Note: the PDK is modified. The flow below ran on IHP SG13G2 with a modified .lib file, in which the cells' delays, pin capacitances and power were randomly rescaled. The results are therefore not those of the original IHP SG13G2. The other PDK files (.lef, .gds, wire RC) are unchanged.

--- config.mk ---
export PLATFORM = ihp-sg13g2
export DESIGN_NAME = label_hex_writer
export DESIGN_NICKNAME = d
export VERILOG_FILES = /design/src/rtl/label_hex_writer_pkg.sv /design/src/rtl/label_hex_writer_nibble2digit.sv /design/src/rtl/label_hex_writer.sv
export SDC_FILE = /design/constraint.sdc
export NUM_CORES = 1
export LEC_CHECK = 0
export ABC_AREA = 0
export BUFFER_PORTS_ARGS = -buffer_cell sg13g2_buf_2
export CORE_MARGIN = 25
export CORE_UTILIZATION = 35
export CTS_CLUSTER_DIAMETER = 60
export DETAILED_ROUTE_END_ITERATION = 8
export GPL_ROUTABILITY_DRIVEN = 0
export LIB_FILES = /design/modified/sg13g2_stdcell_typ_1p20V_25C.lib
export PLACE_DENSITY = 0.64
export SLEW_MARGIN = 20
export SYNTH_ARGS = -nofsm -noshare
export SYNTH_HDL_FRONTEND = slang
export SYNTH_SLANG_ARGS = --single-unit
--- constraint.sdc ---
create_clock -name px_clk -period 3.17 [get_ports px_clk]
set_clock_uncertainty 0.1 [all_clocks]
set_input_delay 0.634 -clock px_clk [delete_from_list [all_inputs] [get_ports px_clk]]
set_output_delay 0.634 -clock px_clk [all_outputs]
set_load 0.03 [all_outputs]
--- src/rtl/label_hex_writer_pkg.sv ---
// Shared constants and state encoding for the label hex writer.
package label_hex_writer_pkg;

  localparam logic [7:0] ASCII_ZERO    = 8'h30;
  localparam logic [7:0] ASCII_UPPER_A = 8'h41;
  localparam logic [7:0] ASCII_SPACE   = 8'h20;

  typedef enum logic [1:0] {
    IDLE  = 2'd0,
    WRITE = 2'd1,
    DONE  = 2'd2
  } state_t;

endpackage

--- src/rtl/label_hex_writer_nibble2digit.sv ---
// Converts one hex nibble into its uppercase ASCII character.
module label_hex_writer_nibble2digit
  import label_hex_writer_pkg::*;
(
  input  logic [3:0] i_nibble,
  output logic [7:0] o_ascii
);

  always_comb begin
    if (i_nibble < 4'd10) o_ascii = ASCII_ZERO + {4'b0000, i_nibble};
    else                  o_ascii = ASCII_UPPER_A + {4'b0000, i_nibble} - 8'd10;
  end

endmodule

--- src/rtl/label_hex_writer.sv ---
// Writes a hex snapshot of a value into the shared label RAM, one digit per
// blanking cycle, with a depth-1 pending request for updates arriving mid-write.
module label_hex_writer
  import label_hex_writer_pkg::*;
#(
  parameter int                    ADDR_WIDTH = 8,
  parameter int                    NIBBLES    = 4,
  parameter logic [ADDR_WIDTH-1:0] BASE_ADDR  = '0,
  parameter bit                    LZ_BLANK   = 1'b0
) (
  input  logic                    px_clk,
  input  logic                    rst,
  input  logic [4*NIBBLES-1:0]    value,
  input  logic                    update,
  input  logic                    blank,
  output logic                    busy,
  output logic                    done,
  output logic [ADDR_WIDTH-1:0]   ram_addr,
  output logic [7:0]              ram_din,
  output logic                    ram_we
);

  localparam int VW = 4 * NIBBLES;
  localparam int IW = $clog2(NIBBLES + 1);
  localparam logic [IW-1:0] LAST_IDX = IW'(NIBBLES - 1);

  state_t                r_state;
  logic [VW-1:0]         r_work;
  logic [VW-1:0]         r_pend;
  logic                  r_pendValid;
  logic [IW-1:0]         r_idx;
  logic                  r_seenNz;
  logic                  r_busy;
  logic                  r_done;
  logic                  r_we;
  logic [ADDR_WIDTH-1:0] r_addr;
  logic [7:0]            r_din;

  logic [3:0] w_nibble;
  logic [7:0] w_digit;
  logic       w_isLast;
  logic       w_lzBlank;
  logic [7:0] w_char;

  // The work register shifts left after each write, so the top nibble is always current.
  assign w_nibble  = r_work[VW-1 -: 4];
  assign w_isLast  = (r_idx == LAST_IDX);
  assign w_lzBlank = LZ_BLANK && !r_seenNz && (w_nibble == 4'd0) && !w_isLast;
  assign w_char    = w_lzBlank ? ASCII_SPACE : w_digit;

  label_hex_writer_nibble2digit u_nibble2digit (
    .i_nibble (w_nibble),
    .o_ascii  (w_digit)
  );

  always_ff @(posedge px_clk) begin
    if (rst) begin
      r_state     <= IDLE;
      r_work      <= '0;
      r_pend      <= '0;
      r_pendValid <= 1'b0;
      r_idx       <= '0;
      r_seenNz    <= 1'b0;
      r_busy      <= 1'b0;
      r_done      <= 1'b0;
      r_we        <= 1'b0;
      r_addr      <= '0;
      r_din       <= '0;
    end else begin
      r_busy <= 1'b0;
      r_done <= 1'b0;
      r_we   <= 1'b0;
      r_addr <= '0;
      r_din  <= '0;
      case (r_state)
        IDLE: begin
          if (update || r_pendValid) begin
            r_work      <= update ? value : r_pend;
            r_pendValid <= 1'b0;
            r_idx       <= '0;
            r_seenNz    <= 1'b0;
            r_busy      <= 1'b1;
            r_state     <= WRITE;
          end
        end
        WRITE: begin
          r_busy <= 1'b1;
          if (update) begin
            r_pend      <= value;
            r_pendValid <= 1'b1;
          end
          if (blank) begin
            r_we   <= 1'b1;
            r_addr <= BASE_ADDR + ADDR_WIDTH'(r_idx);
            r_din  <= w_char;
            r_work <= r_work << 4;
            r_idx  <= r_idx + IW'(1);
            if (w_nibble != 4'd0) r_seenNz <= 1'b1;
            if (w_isLast) r_state <= DONE;
          end
        end
        DONE: begin
          r_done <= 1'b1;
          if (r_pendValid) begin
            r_work   <= r_pend;
            r_idx    <= '0;
            r_seenNz <= 1'b0;
            r_state  <= WRITE;
          end else begin
            r_state  <= IDLE;
          end
          // A same-cycle update replaces the request just consumed above.
          if (update) begin
            r_pend      <= value;
            r_pendValid <= 1'b1;
          end else begin
            r_pendValid <= 1'b0;
          end
        end
        default: r_state <= IDLE;
      endcase
    end
  end

  assign busy     = r_busy;
  assign done     = r_done;
  assign ram_we   = r_we;
  assign ram_addr = r_addr;
  assign ram_din  = r_din;

endmodule

--- ihp-sg13g2_excerpts/config.mk ---
# Some lines of ihp-sg13g2/config.mk
# A value set with ?= is a default, which the design's own settings replace.
export DONT_USE_CELLS += \
sg13g2_lgcp_1 \
sg13g2_sighold \
sg13g2_slgcp_1 \
sg13g2_dfrbp_2
export MIN_ROUTING_LAYER    ?= Metal2
export MAX_ROUTING_LAYER    ?= Metal5
--- ihp-sg13g2_excerpts/tech.lef ---
# Some lines of ihp-sg13g2/lef/sg13g2_tech.lef
LAYER Metal2
  TYPE ROUTING ;
  DIRECTION VERTICAL ;
  PITCH 0.48 ;
  WIDTH 0.20 ;
END Metal2
LAYER Metal3
  TYPE ROUTING ;
  DIRECTION HORIZONTAL ;
  PITCH 0.42 ;
  WIDTH 0.20 ;
END Metal3
LAYER Metal4
  TYPE ROUTING ;
  DIRECTION VERTICAL ;
  PITCH 0.48 ;
  WIDTH 0.20 ;
END Metal4
LAYER Metal5
  TYPE ROUTING ;
  DIRECTION HORIZONTAL ;
  PITCH 0.42 ;
  WIDTH 0.20 ;
END Metal5
# Some lines of ihp-sg13g2/lef/sg13g2_stdcell.lef
SITE CoreSite
  CLASS CORE ;
  SIZE 0.48 BY 3.78 ;
END CoreSite
--- ihp-sg13g2_excerpts/setRC.tcl ---
# Some lines of ihp-sg13g2/setRC.tcl
# kohm/um and pF/um, for estimates until the routed wires are extracted.
set_layer_rc -layer Metal2 -resistance 2.53519E-03 -capacitance 1.69121E-04
set_layer_rc -layer Metal3 -resistance 1.54329E-03 -capacitance 1.82832E-04
set_layer_rc -layer Metal4 -resistance 6.31424E-04 -capacitance 1.66454E-04
set_layer_rc -layer Metal5 -resistance 6.84051E-04 -capacitance 8.57431E-05
set_wire_rc -signal -resistance 2.07259E-03 -capacitance 1.73072E-04
set_wire_rc -clock -resistance 2.48603E-03 -capacitance 1.44812E-04
--- ihp-sg13g2_excerpts/modified/cells.lib ---
/* modified .lib (not the original values) */
/* Excerpt of the modified library that the flow read. Cells: for some kinds of gate, the type with
   the most total area after synthesis of the first run. Some cells of the worst setup path after
   layout of the first run are included. Some of that path's arcs have their delay table, with only
   the index points near the path's slews and loads. Where several tables fit an arc's edges, the
   slowest sets its delay; tables that set no delay on this path are left out. Further tables are
   examples, with their first few index points only. Other cells, attributes and tables are omitted.
   */
/* /design/modified/sg13g2_stdcell_typ_1p20V_25C.lib (modified) */
library (sg13g2_stdcell_typ_1p20V_25C) {
  delay_model : table_lookup;
  capacitive_load_unit (1,pf);
  leakage_power_unit : "1pW";
  time_unit : "1ns";
  voltage_unit : "1V";
  nom_voltage : 1.2;
  power_lut_template (POWER_7x7ds1) {
    variable_1 : input_transition_time;
    variable_2 : total_output_net_capacitance;
  }
  lu_table_template (TIMING_DELAY_7x7ds1) {
    variable_1 : input_net_transition;
    variable_2 : total_output_net_capacitance;
  }
  power_lut_template (passive_POWER_7x1ds1) {
    variable_1 : input_transition_time;
  }
  cell (sg13g2_a21o_1) {
    area : 12.7008;
    pin (X) {
      direction : "output";
      function : "((A1*A2)+B1)";
      max_capacitance : 0.3;
      timing () {
        related_pin : "A1";
        timing_sense : positive_unate;
        timing_type : combinational;
        when : "!B1";
        cell_rise (TIMING_DELAY_7x7ds1) {
          index_1 ("0.0966, 0.174, 0.3294");
          index_2 ("0.001, 0.0234, 0.039");
          values ( \
            "0.0944808, 0.151842, 0.187475", \
            "0.115074, 0.173345, 0.209006", \
            "0.145407, 0.204786, 0.240606" \
          );
        }
      }
    }
    pin (A1) {
      direction : "input";
      capacitance : 0.00361438;
      rise_capacitance : 0.00360427;
      fall_capacitance : 0.0036245;
    }
    pin (A2) {
      direction : "input";
      capacitance : 0.00373376;
      rise_capacitance : 0.00379235;
      fall_capacitance : 0.00367516;
    }
    pin (B1) {
      direction : "input";
      capacitance : 0.00350007;
      rise_capacitance : 0.00358563;
      fall_capacitance : 0.00341452;
    }
  }
  cell (sg13g2_a221oi_1) {
    area : 14.5152;
    cell_leakage_power : 268.355;
    pin (Y) {
      direction : "output";
      function : "!((A1*A2)+(B1*B2)+C1)";
      max_capacitance : 0.3;
      internal_power () {
        related_pin : "C1";
        rise_power (POWER_7x7ds1) {
          index_1 ("0.0186, 0.0966");
          index_2 ("0.001, 0.0234");
          values ( \
            "0.00284555, 0.00308414", \
            "0.00273615, 0.00290166" \
          );
        }
      }
    }
    pin (A1) {
      direction : "input";
      capacitance : 0.00394551;
      rise_capacitance : 0.00391186;
      fall_capacitance : 0.00397916;
    }
    pin (A2) {
      direction : "input";
      capacitance : 0.00399329;
      rise_capacitance : 0.00405751;
      fall_capacitance : 0.00392907;
    }
    pin (B1) {
      direction : "input";
      capacitance : 0.00388962;
      rise_capacitance : 0.00387856;
      fall_capacitance : 0.00390069;
    }
    pin (B2) {
      direction : "input";
      capacitance : 0.00401738;
      rise_capacitance : 0.00410338;
      fall_capacitance : 0.0039314;
    }
    pin (C1) {
      direction : "input";
      capacitance : 0.00379835;
      rise_capacitance : 0.00390138;
      fall_capacitance : 0.00369531;
    }
  }
  cell (sg13g2_and2_1) {
    area : 9.072;
    cell_leakage_power : 143.114;
    pin (X) {
      direction : "output";
      function : "(A*B)";
      max_capacitance : 0.3;
      timing () {
        related_pin : "A";
        timing_sense : positive_unate;
        timing_type : combinational;
        cell_rise (TIMING_DELAY_7x7ds1) {
          index_1 ("0.0186, 0.0966, 0.174");
          index_2 ("0.001, 0.0234");
          values ( \
            "0.0722643, 0.147239", \
            "0.107351, 0.183387", \
            "0.130376, 0.207313" \
          );
        }
      }
    }
    pin (A) {
      direction : "input";
      capacitance : 0.0031782;
      rise_capacitance : 0.00318046;
      fall_capacitance : 0.00317593;
    }
    pin (B) {
      direction : "input";
      capacitance : 0.00317015;
      rise_capacitance : 0.00323687;
      fall_capacitance : 0.00310343;
    }
  }
  cell (sg13g2_buf_1) {
    area : 7.2576;
    cell_leakage_power : 196.364;
    pin (X) {
      direction : "output";
      function : "A";
      max_capacitance : 0.3;
    }
    pin (A) {
      direction : "input";
      capacitance : 0.00233129;
      rise_capacitance : 0.00236151;
      fall_capacitance : 0.00230107;
    }
  }
  cell (sg13g2_buf_2) {
    area : 9.072;
    pin (X) {
      direction : "output";
      function : "A";
      max_capacitance : 0.6;
      timing () {
        related_pin : "A";
        timing_sense : positive_unate;
        timing_type : combinational;
        cell_rise (TIMING_DELAY_7x7ds1) {
          index_1 ("0.0186, 0.0966");
          index_2 ("0.001, 0.0468");
          values ( \
            "0.0499008, 0.11232", \
            "0.0832225, 0.146603" \
          );
        }
      }
    }
    pin (A) {
      direction : "input";
      capacitance : 0.00269784;
      rise_capacitance : 0.00274289;
      fall_capacitance : 0.00265279;
    }
  }
  cell (sg13g2_dfrbpq_1) {
    area : 48.9888;
    cell_leakage_power : 515.621;
    pin (Q) {
      direction : "output";
      function : "IQ";
      max_capacitance : 0.3;
      timing () {
        related_pin : "CLK";
        timing_sense : non_unate;
        timing_type : rising_edge;
        cell_rise (TIMING_DELAY_7x7ds1) {
          index_1 ("0.0186, 0.0966, 0.174");
          index_2 ("0.001, 0.0234, 0.039");
          values ( \
            "0.167254, 0.237065, 0.283413", \
            "0.207455, 0.277881, 0.324353", \
            "0.234921, 0.305218, 0.351678" \
          );
        }
      }
    }
    pin (CLK) {
      direction : "input";
      capacitance : 0.00301895;
      rise_capacitance : 0.00323659;
      fall_capacitance : 0.00276504;
      internal_power () {
        rise_power (passive_POWER_7x1ds1) {
          index_1 ("0.0186, 0.0966, 0.174");
          values ( \
            "0.00784323, 0.00756895, 0.0075877" \
          );
        }
      }
    }
    pin (D) {
      direction : "input";
      capacitance : 0.00154739;
      rise_capacitance : 0.00153639;
      fall_capacitance : 0.00155839;
    }
    pin (RESET_B) {
      direction : "input";
      capacitance : 0.00554446;
      rise_capacitance : 0.00555528;
      fall_capacitance : 0.00553543;
    }
    ff (IQ,IQN) {
      clear : "RESET_B'";
      clocked_on : "CLK";
      next_state : "D";
    }
  }
  cell (sg13g2_inv_1) {
    area : 5.4432;
    cell_leakage_power : 70.5636;
    pin (Y) {
      direction : "output";
      function : "!(A)";
      max_capacitance : 0.3;
      timing () {
        related_pin : "A";
        timing_sense : negative_unate;
        timing_type : combinational;
        cell_rise (TIMING_DELAY_7x7ds1) {
          index_1 ("0.0186, 0.0966");
          index_2 ("0.001, 0.0234");
          values ( \
            "0.01748, 0.0721624", \
            "0.0338584, 0.108272" \
          );
        }
      }
    }
    pin (A) {
      direction : "input";
      capacitance : 0.00266673;
      rise_capacitance : 0.00271486;
      fall_capacitance : 0.00261861;
    }
  }
  cell (sg13g2_mux2_1) {
    area : 18.144;
    cell_leakage_power : 261.119;
    pin (X) {
      direction : "output";
      function : "(!S*A0)+(S*A1)";
      max_capacitance : 0.3;
      timing () {
        related_pin : "A0";
        timing_sense : positive_unate;
        timing_type : combinational;
        cell_rise (TIMING_DELAY_7x7ds1) {
          index_1 ("0.0186, 0.0966");
          index_2 ("0.001, 0.0234");
          values ( \
            "0.0816506, 0.154637", \
            "0.118354, 0.191684" \
          );
        }
      }
      internal_power () {
        related_pin : "S";
        rise_power (POWER_7x7ds1) {
          index_1 ("0.0186, 0.0966, 0.174");
          index_2 ("0.001, 0.0234, 0.039");
          values ( \
            "0.00916754, 0.00955194, 0.00957972", \
            "0.00907528, 0.0094402, 0.00949918", \
            "0.00904377, 0.00933718, 0.00939939" \
          );
        }
      }
    }
    pin (A0) {
      direction : "input";
      capacitance : 0.00278055;
      rise_capacitance : 0.00282301;
      fall_capacitance : 0.00273808;
    }
    pin (A1) {
      direction : "input";
      capacitance : 0.00288461;
      rise_capacitance : 0.0029269;
      fall_capacitance : 0.00284232;
    }
    pin (S) {
      direction : "input";
      capacitance : 0.00505031;
      rise_capacitance : 0.00509659;
      fall_capacitance : 0.00500403;
    }
  }
  cell (sg13g2_nand2b_1) {
    area : 9.072;
    cell_leakage_power : 164.631;
    pin (Y) {
      direction : "output";
      function : "!(!A_N*B)";
      max_capacitance : 0.3;
      timing () {
        related_pin : "A_N";
        timing_sense : positive_unate;
        timing_type : combinational;
        cell_rise (TIMING_DELAY_7x7ds1) {
          index_1 ("0.0186, 0.0966");
          index_2 ("0.001, 0.0234");
          values ( \
            "0.0328166, 0.0740647", \
            "0.0538279, 0.0954356" \
          );
        }
      }
    }
    pin (A_N) {
      direction : "input";
      capacitance : 0.00221976;
      rise_capacitance : 0.00224938;
      fall_capacitance : 0.00219014;
    }
    pin (B) {
      direction : "input";
      capacitance : 0.00299512;
      rise_capacitance : 0.00311227;
      fall_capacitance : 0.00287797;
    }
  }
  cell (sg13g2_nor2b_2) {
    area : 12.7008;
    pin (Y) {
      direction : "output";
      function : "!(A+!B_N)";
      max_capacitance : 0.6;
      timing () {
        related_pin : "B_N";
        timing_sense : positive_unate;
        timing_type : combinational;
        cell_rise (TIMING_DELAY_7x7ds1) {
          index_1 ("0.0186, 0.0966, 0.174");
          index_2 ("0.001, 0.0468");
          values ( \
            "0.0832707, 0.226821", \
            "0.123579, 0.267255", \
            "0.15034, 0.294856" \
          );
        }
      }
    }
    pin (A) {
      direction : "input";
      capacitance : 0.00754329;
      rise_capacitance : 0.00775121;
      fall_capacitance : 0.00733539;
    }
    pin (B_N) {
      direction : "input";
      capacitance : 0.00356503;
      rise_capacitance : 0.00362428;
      fall_capacitance : 0.00350577;
    }
  }
  cell (sg13g2_nor4_1) {
    area : 10.8864;
    cell_leakage_power : 143.657;
    pin (Y) {
      direction : "output";
      function : "!(A+B+C+D)";
      max_capacitance : 0.3;
    }
    pin (A) {
      direction : "input";
      capacitance : 0.00397238;
      rise_capacitance : 0.00392669;
      fall_capacitance : 0.00401805;
    }
    pin (B) {
      direction : "input";
      capacitance : 0.00399399;
      rise_capacitance : 0.00398185;
      fall_capacitance : 0.00400612;
    }
    pin (C) {
      direction : "input";
      capacitance : 0.0039532;
      rise_capacitance : 0.00397161;
      fall_capacitance : 0.00393478;
    }
    pin (D) {
      direction : "input";
      capacitance : 0.00376734;
      rise_capacitance : 0.00388953;
      fall_capacitance : 0.00364517;
    }
  }
  cell (sg13g2_o21ai_1) {
    area : 9.072;
    cell_leakage_power : 230.485;
    pin (Y) {
      direction : "output";
      function : "!((A1+A2)*B1)";
      max_capacitance : 0.3;
      timing () {
        related_pin : "A2";
        timing_sense : negative_unate;
        timing_type : combinational;
        cell_fall (TIMING_DELAY_7x7ds1) {
          index_1 ("0.0966, 0.174");
          index_2 ("0.0234, 0.039");
          values ( \
            "0.146805, 0.203369", \
            "0.171957, 0.231202" \
          );
        }
      }
    }
    pin (A1) {
      direction : "input";
      capacitance : 0.00360756;
      rise_capacitance : 0.00370667;
      fall_capacitance : 0.00350844;
    }
    pin (A2) {
      direction : "input";
      capacitance : 0.00357444;
      rise_capacitance : 0.00377447;
      fall_capacitance : 0.00337442;
    }
    pin (B1) {
      direction : "input";
      capacitance : 0.0034343;
      rise_capacitance : 0.00353059;
      fall_capacitance : 0.00333801;
    }
  }
  cell (sg13g2_or2_1) {
    area : 9.072;
    cell_leakage_power : 135.576;
    pin (X) {
      direction : "output";
      function : "(A+B)";
      max_capacitance : 0.3;
      timing () {
        related_pin : "A";
        timing_sense : positive_unate;
        timing_type : combinational;
        cell_rise (TIMING_DELAY_7x7ds1) {
          index_1 ("0.0186, 0.0966, 0.174");
          index_2 ("0.001, 0.0234, 0.039");
          values ( \
            "0.0603124, 0.130905, 0.177378", \
            "0.100078, 0.17123, 0.21776", \
            "0.125722, 0.197804, 0.244291" \
          );
        }
      }
    }
    pin (A) {
      direction : "input";
      capacitance : 0.00249344;
      rise_capacitance : 0.00248389;
      fall_capacitance : 0.00250297;
    }
    pin (B) {
      direction : "input";
      capacitance : 0.00232009;
      rise_capacitance : 0.00237245;
      fall_capacitance : 0.00226772;
    }
  }
  cell (sg13g2_tiehi) {
    area : 7.2576;
    cell_leakage_power : 103.358;
    pin (L_HI) {
      direction : "output";
      function : "1";
    }
  }
  cell (sg13g2_xnor2_1) {
    area : 14.5152;
    cell_leakage_power : 192.819;
    pin (Y) {
      direction : "output";
      function : "!(A^B)";
      max_capacitance : 0.3;
      timing () {
        related_pin : "A";
        timing_sense : non_unate;
        timing_type : combinational;
        cell_rise (TIMING_DELAY_7x7ds1) {
          index_1 ("0.0186, 0.0966, 0.174");
          index_2 ("0.001, 0.0234");
          values ( \
            "0.0495005, 0.169638", \
            "0.0745634, 0.198911", \
            "0.090133, 0.224194" \
          );
        }
      }
    }
    pin (A) {
      direction : "input";
      capacitance : 0.00612775;
      rise_capacitance : 0.00616393;
      fall_capacitance : 0.00609157;
    }
    pin (B) {
      direction : "input";
      capacitance : 0.00554626;
      rise_capacitance : 0.00556947;
      fall_capacitance : 0.00552304;
    }
  }
}
Results with the modified .lib:
======== Word-level counts from Yosys, hierarchy flattened ========
Cells that the tools add are included.
cells by class
  add/sub/neg operators ................... 4
  magnitude comparators ................... 1
  equality and inequality tests ........... 8
  mux-type cells .......................... 23
  bitwise operators ....................... 2
  reductions and logical operators ........ 9
operators by type and width
  kind                 number
  $mux 16              4
  $pmux 16 s3          1
  $ne 2x2->1 const B   5
  $mux 3               3
  $pmux 3 s3           1
  $add 7x4->8 const A  1
  $mux 8               1
  $sub 8x4->8 const B  1
  $add 6x4->7 const A  1
  $mux 1               7
  $mux 2               3
  $pmux 2 s3           1
  $reduce_and 3->1     2
  $lt 4x4->1 const B   1
  $reduce_and 4->1     1
  $reduce_or 2->1      2
  $add 3x1->3 const B  1
  $eq 3x2->1 const B   1
  $pmux 1 s3           1
  $reduce_bool 3->1    1
  $reduce_or 3->1      1
  $eq 2x1->1 const B   1
  $eq 2x2->1 const B   1
  $logic_not 2->1      1
  3 further kinds      4
storage, ports and cells
  register bits ........................... 57
  output and inout bits ................... 19
  logic and storage cells ................. 58

======== Depth between registers and ports, before layout ========
Gate-level depths: netlist of the first run.
  depth in word-level cells ............... 4
  mapped depth ............................ 6
  depth with buffers taken out ............ 5

======== By module ========
Synthesis of the first run repeated with hierarchy kept, for this count alone.
second synthesis, totals
  cell total of the unflattened synthesis .. 301
  area total of the unflattened synthesis .. 4880.3 um^2
by module, submodules not included
  module                         instances  cells an instance  area an instance (um^2)
  label_hex_writer               1          288                4755.1
  label_hex_writer_nibble2digit  1          13                 125.2

======== Least setup slack after synthesis of the first run ========
Ideal clock, no wire load.
  path kind ............................... input to register
  start point ............................. input update
  end point ............................... register r_work[10]
  data arrival time ....................... 1.259 ns
  required time ........................... 2.946 ns
  path slack .............................. 1.687 ns
  stages .................................. 5
  cell sequence ........................... nor2b_2 > o21ai_1 > a21oi_2 > buf_8 > a21o_1
between the ends
  longest elaborated chain between the ends .. 3
RTL lines
  item                                             line                     text
  start, declared                                  label_hex_writer.sv:14   input logic update,
  $mux 16 or $logic_or 1x1->1 (tied branches)      n/a
  $mux 16 or $ne 2x2->1 (tied branches)            n/a
  $pmux 16 s3 or $reduce_and 4->1 (tied branches)  n/a
  end signal, assigned                             label_hex_writer.sv:78   r_work <= update ? value : r_pend;
  end signal, assigned                             label_hex_writer.sv:96   r_work <= r_work << 4;
  end signal, assigned                             label_hex_writer.sv:105  r_work <= r_pend;
  end, declared                                    label_hex_writer.sv:28   logic [VW-1:0] r_work;
Parallel ways exist; a longest one is shown, timed or not. The select of a mux whose other input is x is not followed.
A chain may end at the register's enable or synchronous reset.

======== Final worst setup path of the first run ========
  start point ............................. input update
  end point ............................... register r_work[11]
The elaborated chain is that of the path after synthesis.

======== The excerpt's cells in the synthesized netlist of the first run ========
instances and area
  cell type         number  area (um^2)
  dfrbpq_1          50      2449.4
  mux2_1            16      290.3
  a221oi_1          16      232.2
  a21o_1            16      203.2
  inv_1             36      196.0
  nor4_1            16      174.2
  nand2b_1          17      154.2
  buf_1             20      145.2
  o21ai_1           12      108.9
  and2_1            7       63.5
  buf_2             5       45.4
  nor2b_2           2       25.4
  xnor2_1           1       14.5
  or2_1             1       9.1
  tiehi             1       7.3
  other types (13)  79      723.9
  total             295     4842.6

======== Slew, load and delay along the final worst setup path of the first run ========
Extracted parasitics: loads include the wires, and delays are computed at the effective capacitance, not at the whole load.
start of the path
  path kind ............................... input to register
  input arrival ........................... 0.6340 ns
arcs
  cell type  timing arc  edge in and out  wire delay to the input (ns)  input slew (ns)  load capacitance (pF)  cell delay (ns)  output arrival (ns)
  buf_2      A->X        rise->rise       0.0002                        0.0003           0.0219                 0.0703           0.7044
  nor2b_2    B_N->Y      rise->rise       0.0004                        0.0479           0.0339                 0.2014           0.9063
  o21ai_1    A2->Y       rise->fall       0.0001                        0.1736           0.0271                 0.1855           1.0919
  a21oi_2    A2->Y       fall->rise       0.0003                        0.1529           0.0213                 0.1264           1.2186
  buf_1      A->X        rise->rise       0.0001                        0.0980           0.0232                 0.1324           1.3511
  buf_1      A->X        rise->rise       0.0003                        0.0901           0.0417                 0.1753           1.5266
  a21o_1     A1->X       rise->rise       0.0009                        0.1556           0.0032                 0.1158           1.6433
at the end point
  data arrival time ....................... 1.6434 ns
  required time ........................... 3.1483 ns
  path slack .............................. 1.5050 ns

Results with the modified .lib:
==> flow_metrics.py, run 1 <==
metrics = {
    "outcome": {
        "status": "finished, final reports clean",
    },
    "cts": {
        "cts.sinks": 50,
        "post-cts-setup-buffers": 0,
        "numCtsBuffers": 9,
        "cts_buffer_depth": 2,
        "cts_repair_resize_count": 0,
        "tritoncts": "built",
        "clk_latency_ps": 200,
        "clockRootBuffer": "buf_4",
        "cts_hold_buf": 0,
        "cts.clk_slew.worst_paths_ps": 40,
        "htree_num_levels": 3,
    },
    "yosys": {
        "synth_top_area_frac": 0.506,
        "syn_area_um2": 4840,
        "ys_ff_latch": 50,
        "yosys.area.top_type": "dfrbpq_1",
        "syn_area_per_cell_um2": 16.4,
        "yosysSeqAreaShare": 0.506,
        "ys_warn_count": 1,
        "synthCells": 295,
        "synth_cell_types": 28,
        "synth_area_leaders": "dfrbpq_1 (51%), mux2_1 (6.0%), a221oi_1 (4.8%), a21o_1 (4.2%), a21oi_1 (4.1%)",
    },
    "floorplan": {
        "core-area_um2": 13300,
        "start_util": 0.365,
        "num_rows": 30,
        "n_tap_cell": 0,
        "die-area_um2": 28100,
        "chipWidth_um": 168,
        "io_pins": 39,
        "dieHeight_um": 168,
    },
    "setup_path": {
        "reg2reg_slack_ps": 1520,
        "critPathRequiredTime_ps": 3150,
        "r2r_end": "r_pend[11]",
        "crit_start": "update",
        "start_kind": "input pin",
        "crit_path_end": "r_work[11]",
        "r2r_cells": 7,
        "critPathMaxFanout": 8,
        "r2r_start": "r_state[1]",
        "crit_arrival_ps": 1640,
        "end_kind": "register",
        "crit_type": "in -> reg",
    },
    "layout": {
        "n_antenna_cell": 0,
        "fin_area_um2": 5660,
        "final_cell_mix": "dfrbpq_1 (50), tiehi (50), buf_2 (38)",
        "area_growth_pct": 16.9,
        "final_nets": 411,
        "drive_above_1_share": 0.134,
    },
    "grt": {
        "grt_max_degree": 9,
        "metal4_usage": 0,
        "overflow": 0,
        "antenna_found_initial": 0,
        "grt_use_metal2": 0.101,
        "use_metal3": 0.0707,
        "grt_pass1_vias": 2220,
        "gr-max-usage-layer": "Metal2",
        "track_usage": 0.0422,
        "grt_pass1_wl_um": 13600,
    },
    "detailed_routing": {
        "dr.pass1.iters": 4,
        "drc": 0,
        "ant_nets": 0,
        "drt-metal2-wl_um": 4470,
        "avgViaCountPerCell": 5.35,
        "drt_iter0_markers": 100,
        "wl_metal3_um": 3960,
        "totalWireLength_um": 8610,
        "via_count": 2115,
        "metal4WireLength_um": 174,
        "wire_per_inst_um": 21.8,
    },
    "pwr": {
        "p_sw_frac": 0.230,
        "comb_power_share": 0.129,
        "ir_worst_vdd_mv": 3.17,
        "p_seq_frac": 0.605,
        "power_frac_clock": 0.266,
        "p_per_area_nw_per_um2": 189,
        "p_int_uw": 824,
        "switchingPower_uw": 246,
        "p_leak_uw": 0.842,
    },
    "timing": {
        "finalSetupTns_ps": 0,
        "relSlewSlack": 0.896,
        "hold_viol": 0,
        "drv_slew": 0,
        "clock.fmax_mhz": 601,
        "period_share": 0.525,
        "finalCriticalPeriod_ps": 1670,
        "rsz0062_at_grt": "false",
        "setup_violations": 0,
        "whs_ps": 223,
        "tightest_slew_ps": 262,
        "drv_fanout": 0,
    },
    "hold_path": {
        "min_path_type": "reg -> reg",
        "hold_start": "r_work[15]",
    },
    "placement": {
        "portBuffers": 32,
        "dp_hpwl_um": 6920,
        "place_area_um2": 5480,
    },
    "run": {
        "cap_violations": 0,
    },
}
[worst min path at each step]
stage,end,slack (ps),cells after the start
4_1_cts,ram_din[1],220,2
2_1_floorplan,ram_din[3],190,2
3_3_place_gp,ram_din[3],200,2
5_1_grt,ram_din[1],240,2
6_report,ram_din[1],220,2
3_5_place_dp,ram_din[1],210,2
[cell families (layout without fill, tap and decap cells)]
kind of cell	count (synthesis)	in the layout	synth area share
compound gates	70	70	0.164
flops	50	50	0.506
mux	16	16	0.0599
xor+xnor	1	1	0.00300
buf+inv	64	110	0.0910
other cells	2	56	0.00300
simple gates	92	92	0.173
[synth_stat cells, drive strengths merged]
library cell  number
tiehi              1
xnor2              1
nand2b            18
a21oi             24
nor2              17
inv               37
and2               7
mux2              16
nand2              5
a21o              16
buf               27
a221oi            16
nor2b             21
o21ai             12
nor3               3
dfrbpq            50
nand3              3
nand4              1
tielo              1
or2                1
a22oi              2
nor4              16
[registers in the layout (all words and copies together), names as in the netlist]
register / count
r_pend: 16
r_work: 16
ram_din: 6
r_idx: 3
ram_addr: 3
r_state: 2
busy: 1
done: 1
r_pendValid: 1
ram_we: 1
[worst max-delay path: stages]
cell and delay [ps]:
buf_2 70, nor2b_2 200, o21ai_1 190, a21oi_2 130, buf_1 130, buf_1 180
a21o_1 120
[through the flow]
step           utilization  total power [µW]  setup WS, ps  std cells
2_1_floorplan            -               757          1690        349
4_1_cts              0.426              1080          1470        395
5_1_grt              0.426              1120          1360        395
3_3_place_gp         0.412               790          1330        380
3_5_place_dp         0.412               792          1290        380
6_report             0.426              1070          1500        395
[layout make-up]
class / count / area (µm²)
Tie cell: 56 / 406
Timing Repair Buffer: 58 / 479
Multi-Input combinational cell: 179 / 1940
Clock buffer: 15 / 185
Sequential cell: 50 / 2450
Inverter: 37 / 203
Fill cell: 863 / 7620
[layer usage]
layer	vias to the layer above	part of all wire
Metal1	1170	-
Metal2	917	0.52
Metal3	28	0.46
Metal4	0	0.020
Metal5	-	0
[power groups by stage]
stage | sequential [µW] | clock (µW) | combinational, µW
floorplan | 653 | 0 | 104
global placement | 655 | 0 | 135
detailed placement | 656 | 0 | 136
CTS | 648 | 296 | 137
global route | 650 | 319 | 154
finish | 648 | 285 | 138
No activity file was read; power rests on OpenSTA's default activity.
==> run 2: changes to the inputs <==
==> constraint.sdc (replaced) <==
create_clock -name px_clk -period 1.6 [get_ports px_clk]
set_clock_uncertainty 0.1 [all_clocks]
set_input_delay 0.32 -clock px_clk [delete_from_list [all_inputs] [get_ports px_clk]]
set_output_delay 0.32 -clock px_clk [all_outputs]
set_load 0.03 [all_outputs]
Results with the modified .lib:
==> flow_metrics.py, run 2 (synthesis gave the netlist of run 1 again) <==
metrics = {
    "outcome": {
        "status": "finished, final reports clean",
    },
    "setup_path": {
        "r2r_start": "r_state[0]",
        "cp_slowest_cell": "dfrbpq_1",
        "critical_path_buf_inv_count": 2,
        "crit_start": "r_state[0]",
        "cpPeakStageDelay_ps": 280,
        "reg2reg_slack_ps": 200,
        "crit_type": "reg -> reg",
        "critical-path-top-delay-family": "simple AND/OR/NAND/NOR gates",
        "critPathRequiredTime_ps": 1570,
        "start_kind": "register",
        "path_cells": "nor2b_2, o21ai_1, buf_1, buf_1, mux2_1, nor2b_1",
        "critPathMaxFanout": 7,
        "cpMostUsedCell": "buf_1",
        "crit_arrival_ps": 1380,
        "end_kind": "register",
    },
    "pwr": {
        "power_frac_clock": 0.266,
        "comb_power_share": 0.130,
        "switchingPower_uw": 488,
        "p_seq_frac": 0.604,
        "p_int_uw": 1640,
        "p_sw_frac": 0.230,
        "p_per_area_nw_per_um2": 373,
        "p_leak_uw": 0.847,
        "ir_worst_vdd_mv": 4.10,
    },
    "detailed_routing": {
        "avgViaCountPerCell": 5.34,
        "via_count": 2119,
        "dr.pass1.iters": 4,
        "wl_metal3_um": 4010,
        "totalWireLength_um": 8560,
        "wire_per_inst_um": 21.6,
        "drt-metal2-wl_um": 4360,
        "drt_iter0_markers": 72,
        "metal4WireLength_um": 192,
        "top_layer": "Metal4",
        "ant_nets": 0,
        "drc": 0,
    },
    "floorplan": {
        "die-area_um2": 28100,
        "n_tap_cell": 0,
        "io_pins": 39,
        "chipWidth_um": 168,
        "start_util": 0.365,
        "dieHeight_um": 168,
        "num_rows": 30,
        "core-area_um2": 13300,
    },
    "cts": {
        "cts.sinks": 50,
        "post-cts-setup-buffers": 0,
        "cts_repair_resize_count": 0,
        "numCtsBuffers": 9,
        "cts_buffer_depth": 2,
        "cts_hold_buf": 0,
        "htree_num_levels": 3,
        "clk_latency_ps": 210,
        "tritoncts": "built",
        "cts.clk_slew.worst_paths_ps": 50,
        "clockRootBuffer": "buf_4",
    },
    "timing": {
        "drv_slew": 0,
        "hold_viol": 0,
        "tightest_slew_ps": 276,
        "drv_fanout": 0,
        "rsz0062_at_grt": "false",
        "finalSetupTns_ps": 0,
        "setup_violations": 0,
        "finalCriticalPeriod_ps": 1400,
        "period_share": 0.877,
        "relSlewSlack": 0.890,
        "clock.fmax_mhz": 713,
    },
    "grt": {
        "grt_pass1_wl_um": 13600,
        "grt_pass1_vias": 2188,
        "grt_max_degree": 9,
        "antenna_found_initial": 0,
        "overflow": 0,
        "track_usage": 0.0425,
    },
    "layout": {
        "final_cell_mix": "dfrbpq_1 (50), tiehi (50), buf_2 (38)",
        "n_antenna_cell": 0,
        "final_nets": 413,
        "post-route-util": 0.429,
        "drive_above_1_share": 0.136,
        "area_growth_pct": 17.5,
    },
    "hold_path": {
        "min_path_type": "in -> reg",
        "hold_start": "rst",
    },
    "placement": {
        "portBuffers": 32,
        "dp_hpwl_um": 6880,
    },
    "run": {
        "cap_violations": 0,
    },
}
==> run 2: changes by cell type in the layout (fill, tap and decap cells not counted) <==
cell   before  now
buf_1      26   27
buf_8       0    1
==> run 2: cell type report <==
| cell class | instances | area, µm² |
|---|---|---|
| tie | 56 | 406 |
| timing repair buffer | 60 | 510 |
| inverter | 37 | 203 |
| sequential | 50 | 2450 |
| clock buffer | 15 | 185 |
| multi-input combinational | 179 | 1940 |
| fill | 845 | 7590 |
==> run 2: worst paths after layout <==
path / end / depth (start not counted)
worst min register to register: r_idx[1] / 2
worst min-delay path: r_idx[1] / 2
worst max register to register: r_pend[6] / 6
worst max-delay path: r_pend[6] / 6
==> run 2: metal layers <==
| metal | vias up | track usage |
|---|---|---|
| Metal1 | 1178 | - |
| Metal2 | 909 | 0.103 |
| Metal3 | 32 | 0.0701 |
| Metal4 | 0 | 0 |
| Metal5 | - | 0 |
==> run 2: power by group through the flow <==
stage | registers (µW) | clock network (µW) | logic, µW
after floorplan | 1290 | 0 | 206
after global placement | 1300 | 0 | 272
after detailed placement | 1300 | 0 | 274
after CTS | 1280 | 586 | 277
after global routing | 1290 | 644 | 308
final | 1280 | 566 | 276
==> run 2: through the flow <==
step | hold slack [ps] | worst slack, ps | instances | total power (µW) | cell area (µm²)
6_report | 169 | 197 | 397 | 2120 | 5690
3_3_place_gp | 205 | 237 | 382 | 1570 | 5510
3_5_place_dp | 210 | 196 | 382 | 1570 | 5510
2_1_floorplan | 190 | 431 | 349 | 1500 | 5230
5_1_grt | 149 | 83.3 | 397 | 2240 | 5690
4_1_cts | 160 | 185 | 397 | 2140 | 5690
==> run 3: changes to the inputs <==
--- a/config.mk
+++ b/config.mk
@@ -7,13 +7,13 @@
 export LEC_CHECK = 0
 export ABC_AREA = 0
 export BUFFER_PORTS_ARGS = -buffer_cell sg13g2_buf_2
+export CAP_MARGIN = 0
 export CORE_MARGIN = 25
-export CORE_UTILIZATION = 35
-export CTS_CLUSTER_DIAMETER = 60
+export CORE_UTILIZATION = 45
 export DETAILED_ROUTE_END_ITERATION = 8
 export GPL_ROUTABILITY_DRIVEN = 0
 export LIB_FILES = /design/modified/sg13g2_stdcell_typ_1p20V_25C.lib
-export PLACE_DENSITY = 0.64
+export PLACE_DENSITY = 0.76
 export SLEW_MARGIN = 20
 export SYNTH_ARGS = -nofsm -noshare
 export SYNTH_HDL_FRONTEND = slang
Results with the modified .lib:
==> flow_metrics.py, run 3 (synthesis gave the netlist of run 1 again) <==
metrics = {
    "outcome": {
        "status": "finished, final reports clean",
    },
    "detailed_routing": {
        "drc": 0,
        "dr.pass1.iters": 4,
        "via_count": 2165,
        "ant_nets": 0,
        "wire_per_inst_um": 21.3,
        "totalWireLength_um": 8520,
        "drt_iter0_markers": 141,
        "avgViaCountPerCell": 5.43,
    },
    "floorplan": {
        "dieHeight_um": 154,
        "start_util": 0.460,
        "chipWidth_um": 154,
        "n_tap_cell": 0,
        "io_pins": 39,
        "die-area_um2": 23600,
        "core-area_um2": 10500,
        "num_rows": 27,
    },
    "timing": {
        "tightest_slew_ps": 206,
        "period_share": 0.856,
        "drv_fanout": 0,
        "finalSetupTns_ps": 0,
        "hold_viol": 0,
        "rsz0062_at_grt": "false",
        "relSlewSlack": 0.918,
        "drv_slew": 0,
        "clock.fmax_mhz": 730,
        "finalCriticalPeriod_ps": 1370,
        "setup_violations": 0,
    },
    "cts": {
        "numCtsBuffers": 9,
        "cts_buffer_depth": 2,
        "htree_num_levels": 3,
        "post-cts-setup-buffers": 0,
        "cts_hold_buf": 0,
        "cts_repair_resize_count": 0,
        "tritoncts": "built",
        "clockRootBuffer": "buf_4",
        "clk_latency_ps": 210,
        "cts.clk_slew.worst_paths_ps": 50,
        "cts.sinks": 50,
    },
    "layout": {
        "final_cell_mix": "dfrbpq_1 (50), tiehi (50), buf_2 (41)",
        "area_growth_pct": 17.8,
        "drive_above_1_share": 0.143,
        "n_antenna_cell": 0,
        "regArea_um2": 2450,
        "fin_cells": 399,
        "multiInputGateArea_um2": 1940,
        "nFillCells": 622,
        "final_nets": 415,
    },
    "pwr": {
        "switchingPower_uw": 492,
        "p_int_uw": 1640,
        "p_seq_frac": 0.603,
        "ir_worst_vdd_mv": 3.26,
        "comb_power_share": 0.131,
        "p_leak_uw": 0.543,
        "p_sw_frac": 0.231,
        "p_per_area_nw_per_um2": 373,
        "power_frac_clock": 0.267,
    },
    "grt": {
        "grt_max_degree": 9,
        "grt_pass1_vias": 2276,
        "overflow": 0,
        "grt_pass1_wl_um": 13700,
        "antenna_found_initial": 0,
        "track_usage": 0.0510,
    },
    "setup_path": {
        "cpPeakStageDelay_ps": 290,
        "crit_type": "reg -> reg",
        "end_kind": "register",
        "critPathMaxFanout": 8,
        "path_cells": "buf_1, or2_1, buf_2, a21oi_1, a221oi_1, a21o_1",
        "critPathRequiredTime_ps": 1580,
        "cp_slowest_cell": "dfrbpq_1",
        "start_kind": "register",
        "crit_arrival_ps": 1350,
    },
    "placement": {
        "portBuffers": 32,
        "dp_hpwl_um": 6930,
        "dp_cells": 384,
    },
    "run": {
        "cap_violations": 0,
    },
    "hold_path": {
        "min_path_type": "in -> reg",
    },
}
==> run 3: cell types whose count changed in the layout (fill, tap and decap cells not counted), sizes merged <==
cell,delta
buf,+2
==> run 3: final timing paths <==
path / startpoint / end / slack [ps] / cells past startpoint
max: r_state[0] / r_work[5] / 230 / 6
min: rst / r_state[0] / 170 / 2
max reg2reg: r_state[0] / r_work[5] / 230 / 6
min reg2reg: r_work[15] / ram_din[3] / 240 / 2
==> run 3: area by class of cell <==
type,count,area share
flip-flops and latches,50,0.430
multi-input cells,179,0.340
repair buffers,62,0.0913
tie cells,56,0.0713
inverters,37,0.0356
clock buffers,15,0.0325
==> run 3: metrics by stage <==
step                setup slack, ps  total power [µW]  utilization  hold WS [ps]  instance area, µm²
global route                    137              2240        0.541           153                5700
CTS                             232              2140        0.541           157                5700
floorplan                       431              1500            -           190                5230
global placement                270              1570        0.524           210                5520
finish                          231              2130        0.541           170                5700
detailed placement              255              1570        0.524           221                5520
==> run 3: critical path: cells and delay by family (launching register included) <==
family	cells	cell delay, ps
buffers and inverters	2	340
AOI/OAI and AO/OA	3	320
DFF	1	290
and+or+nand+nor	1	200
==> run 3: layer usage <==
layer   up-vias  global-route usage  wire, µm  share of wire
Metal1     1182                   -         -              -
Metal3       72              0.0785      3740           0.44
Metal2      911               0.130      4390           0.52
Metal5        -                   0         0              0
Metal4        0             0.00115       388          0.046
==> run 3: power by group through the flow <==
stage	clock (µW)	combinational (µW)	sequential, µW
final	568	278	1280
after global routing	638	310	1290
after CTS	584	277	1280
after detailed placement	0	275	1300
after global placement	0	269	1300
after floorplan	0	206	1290
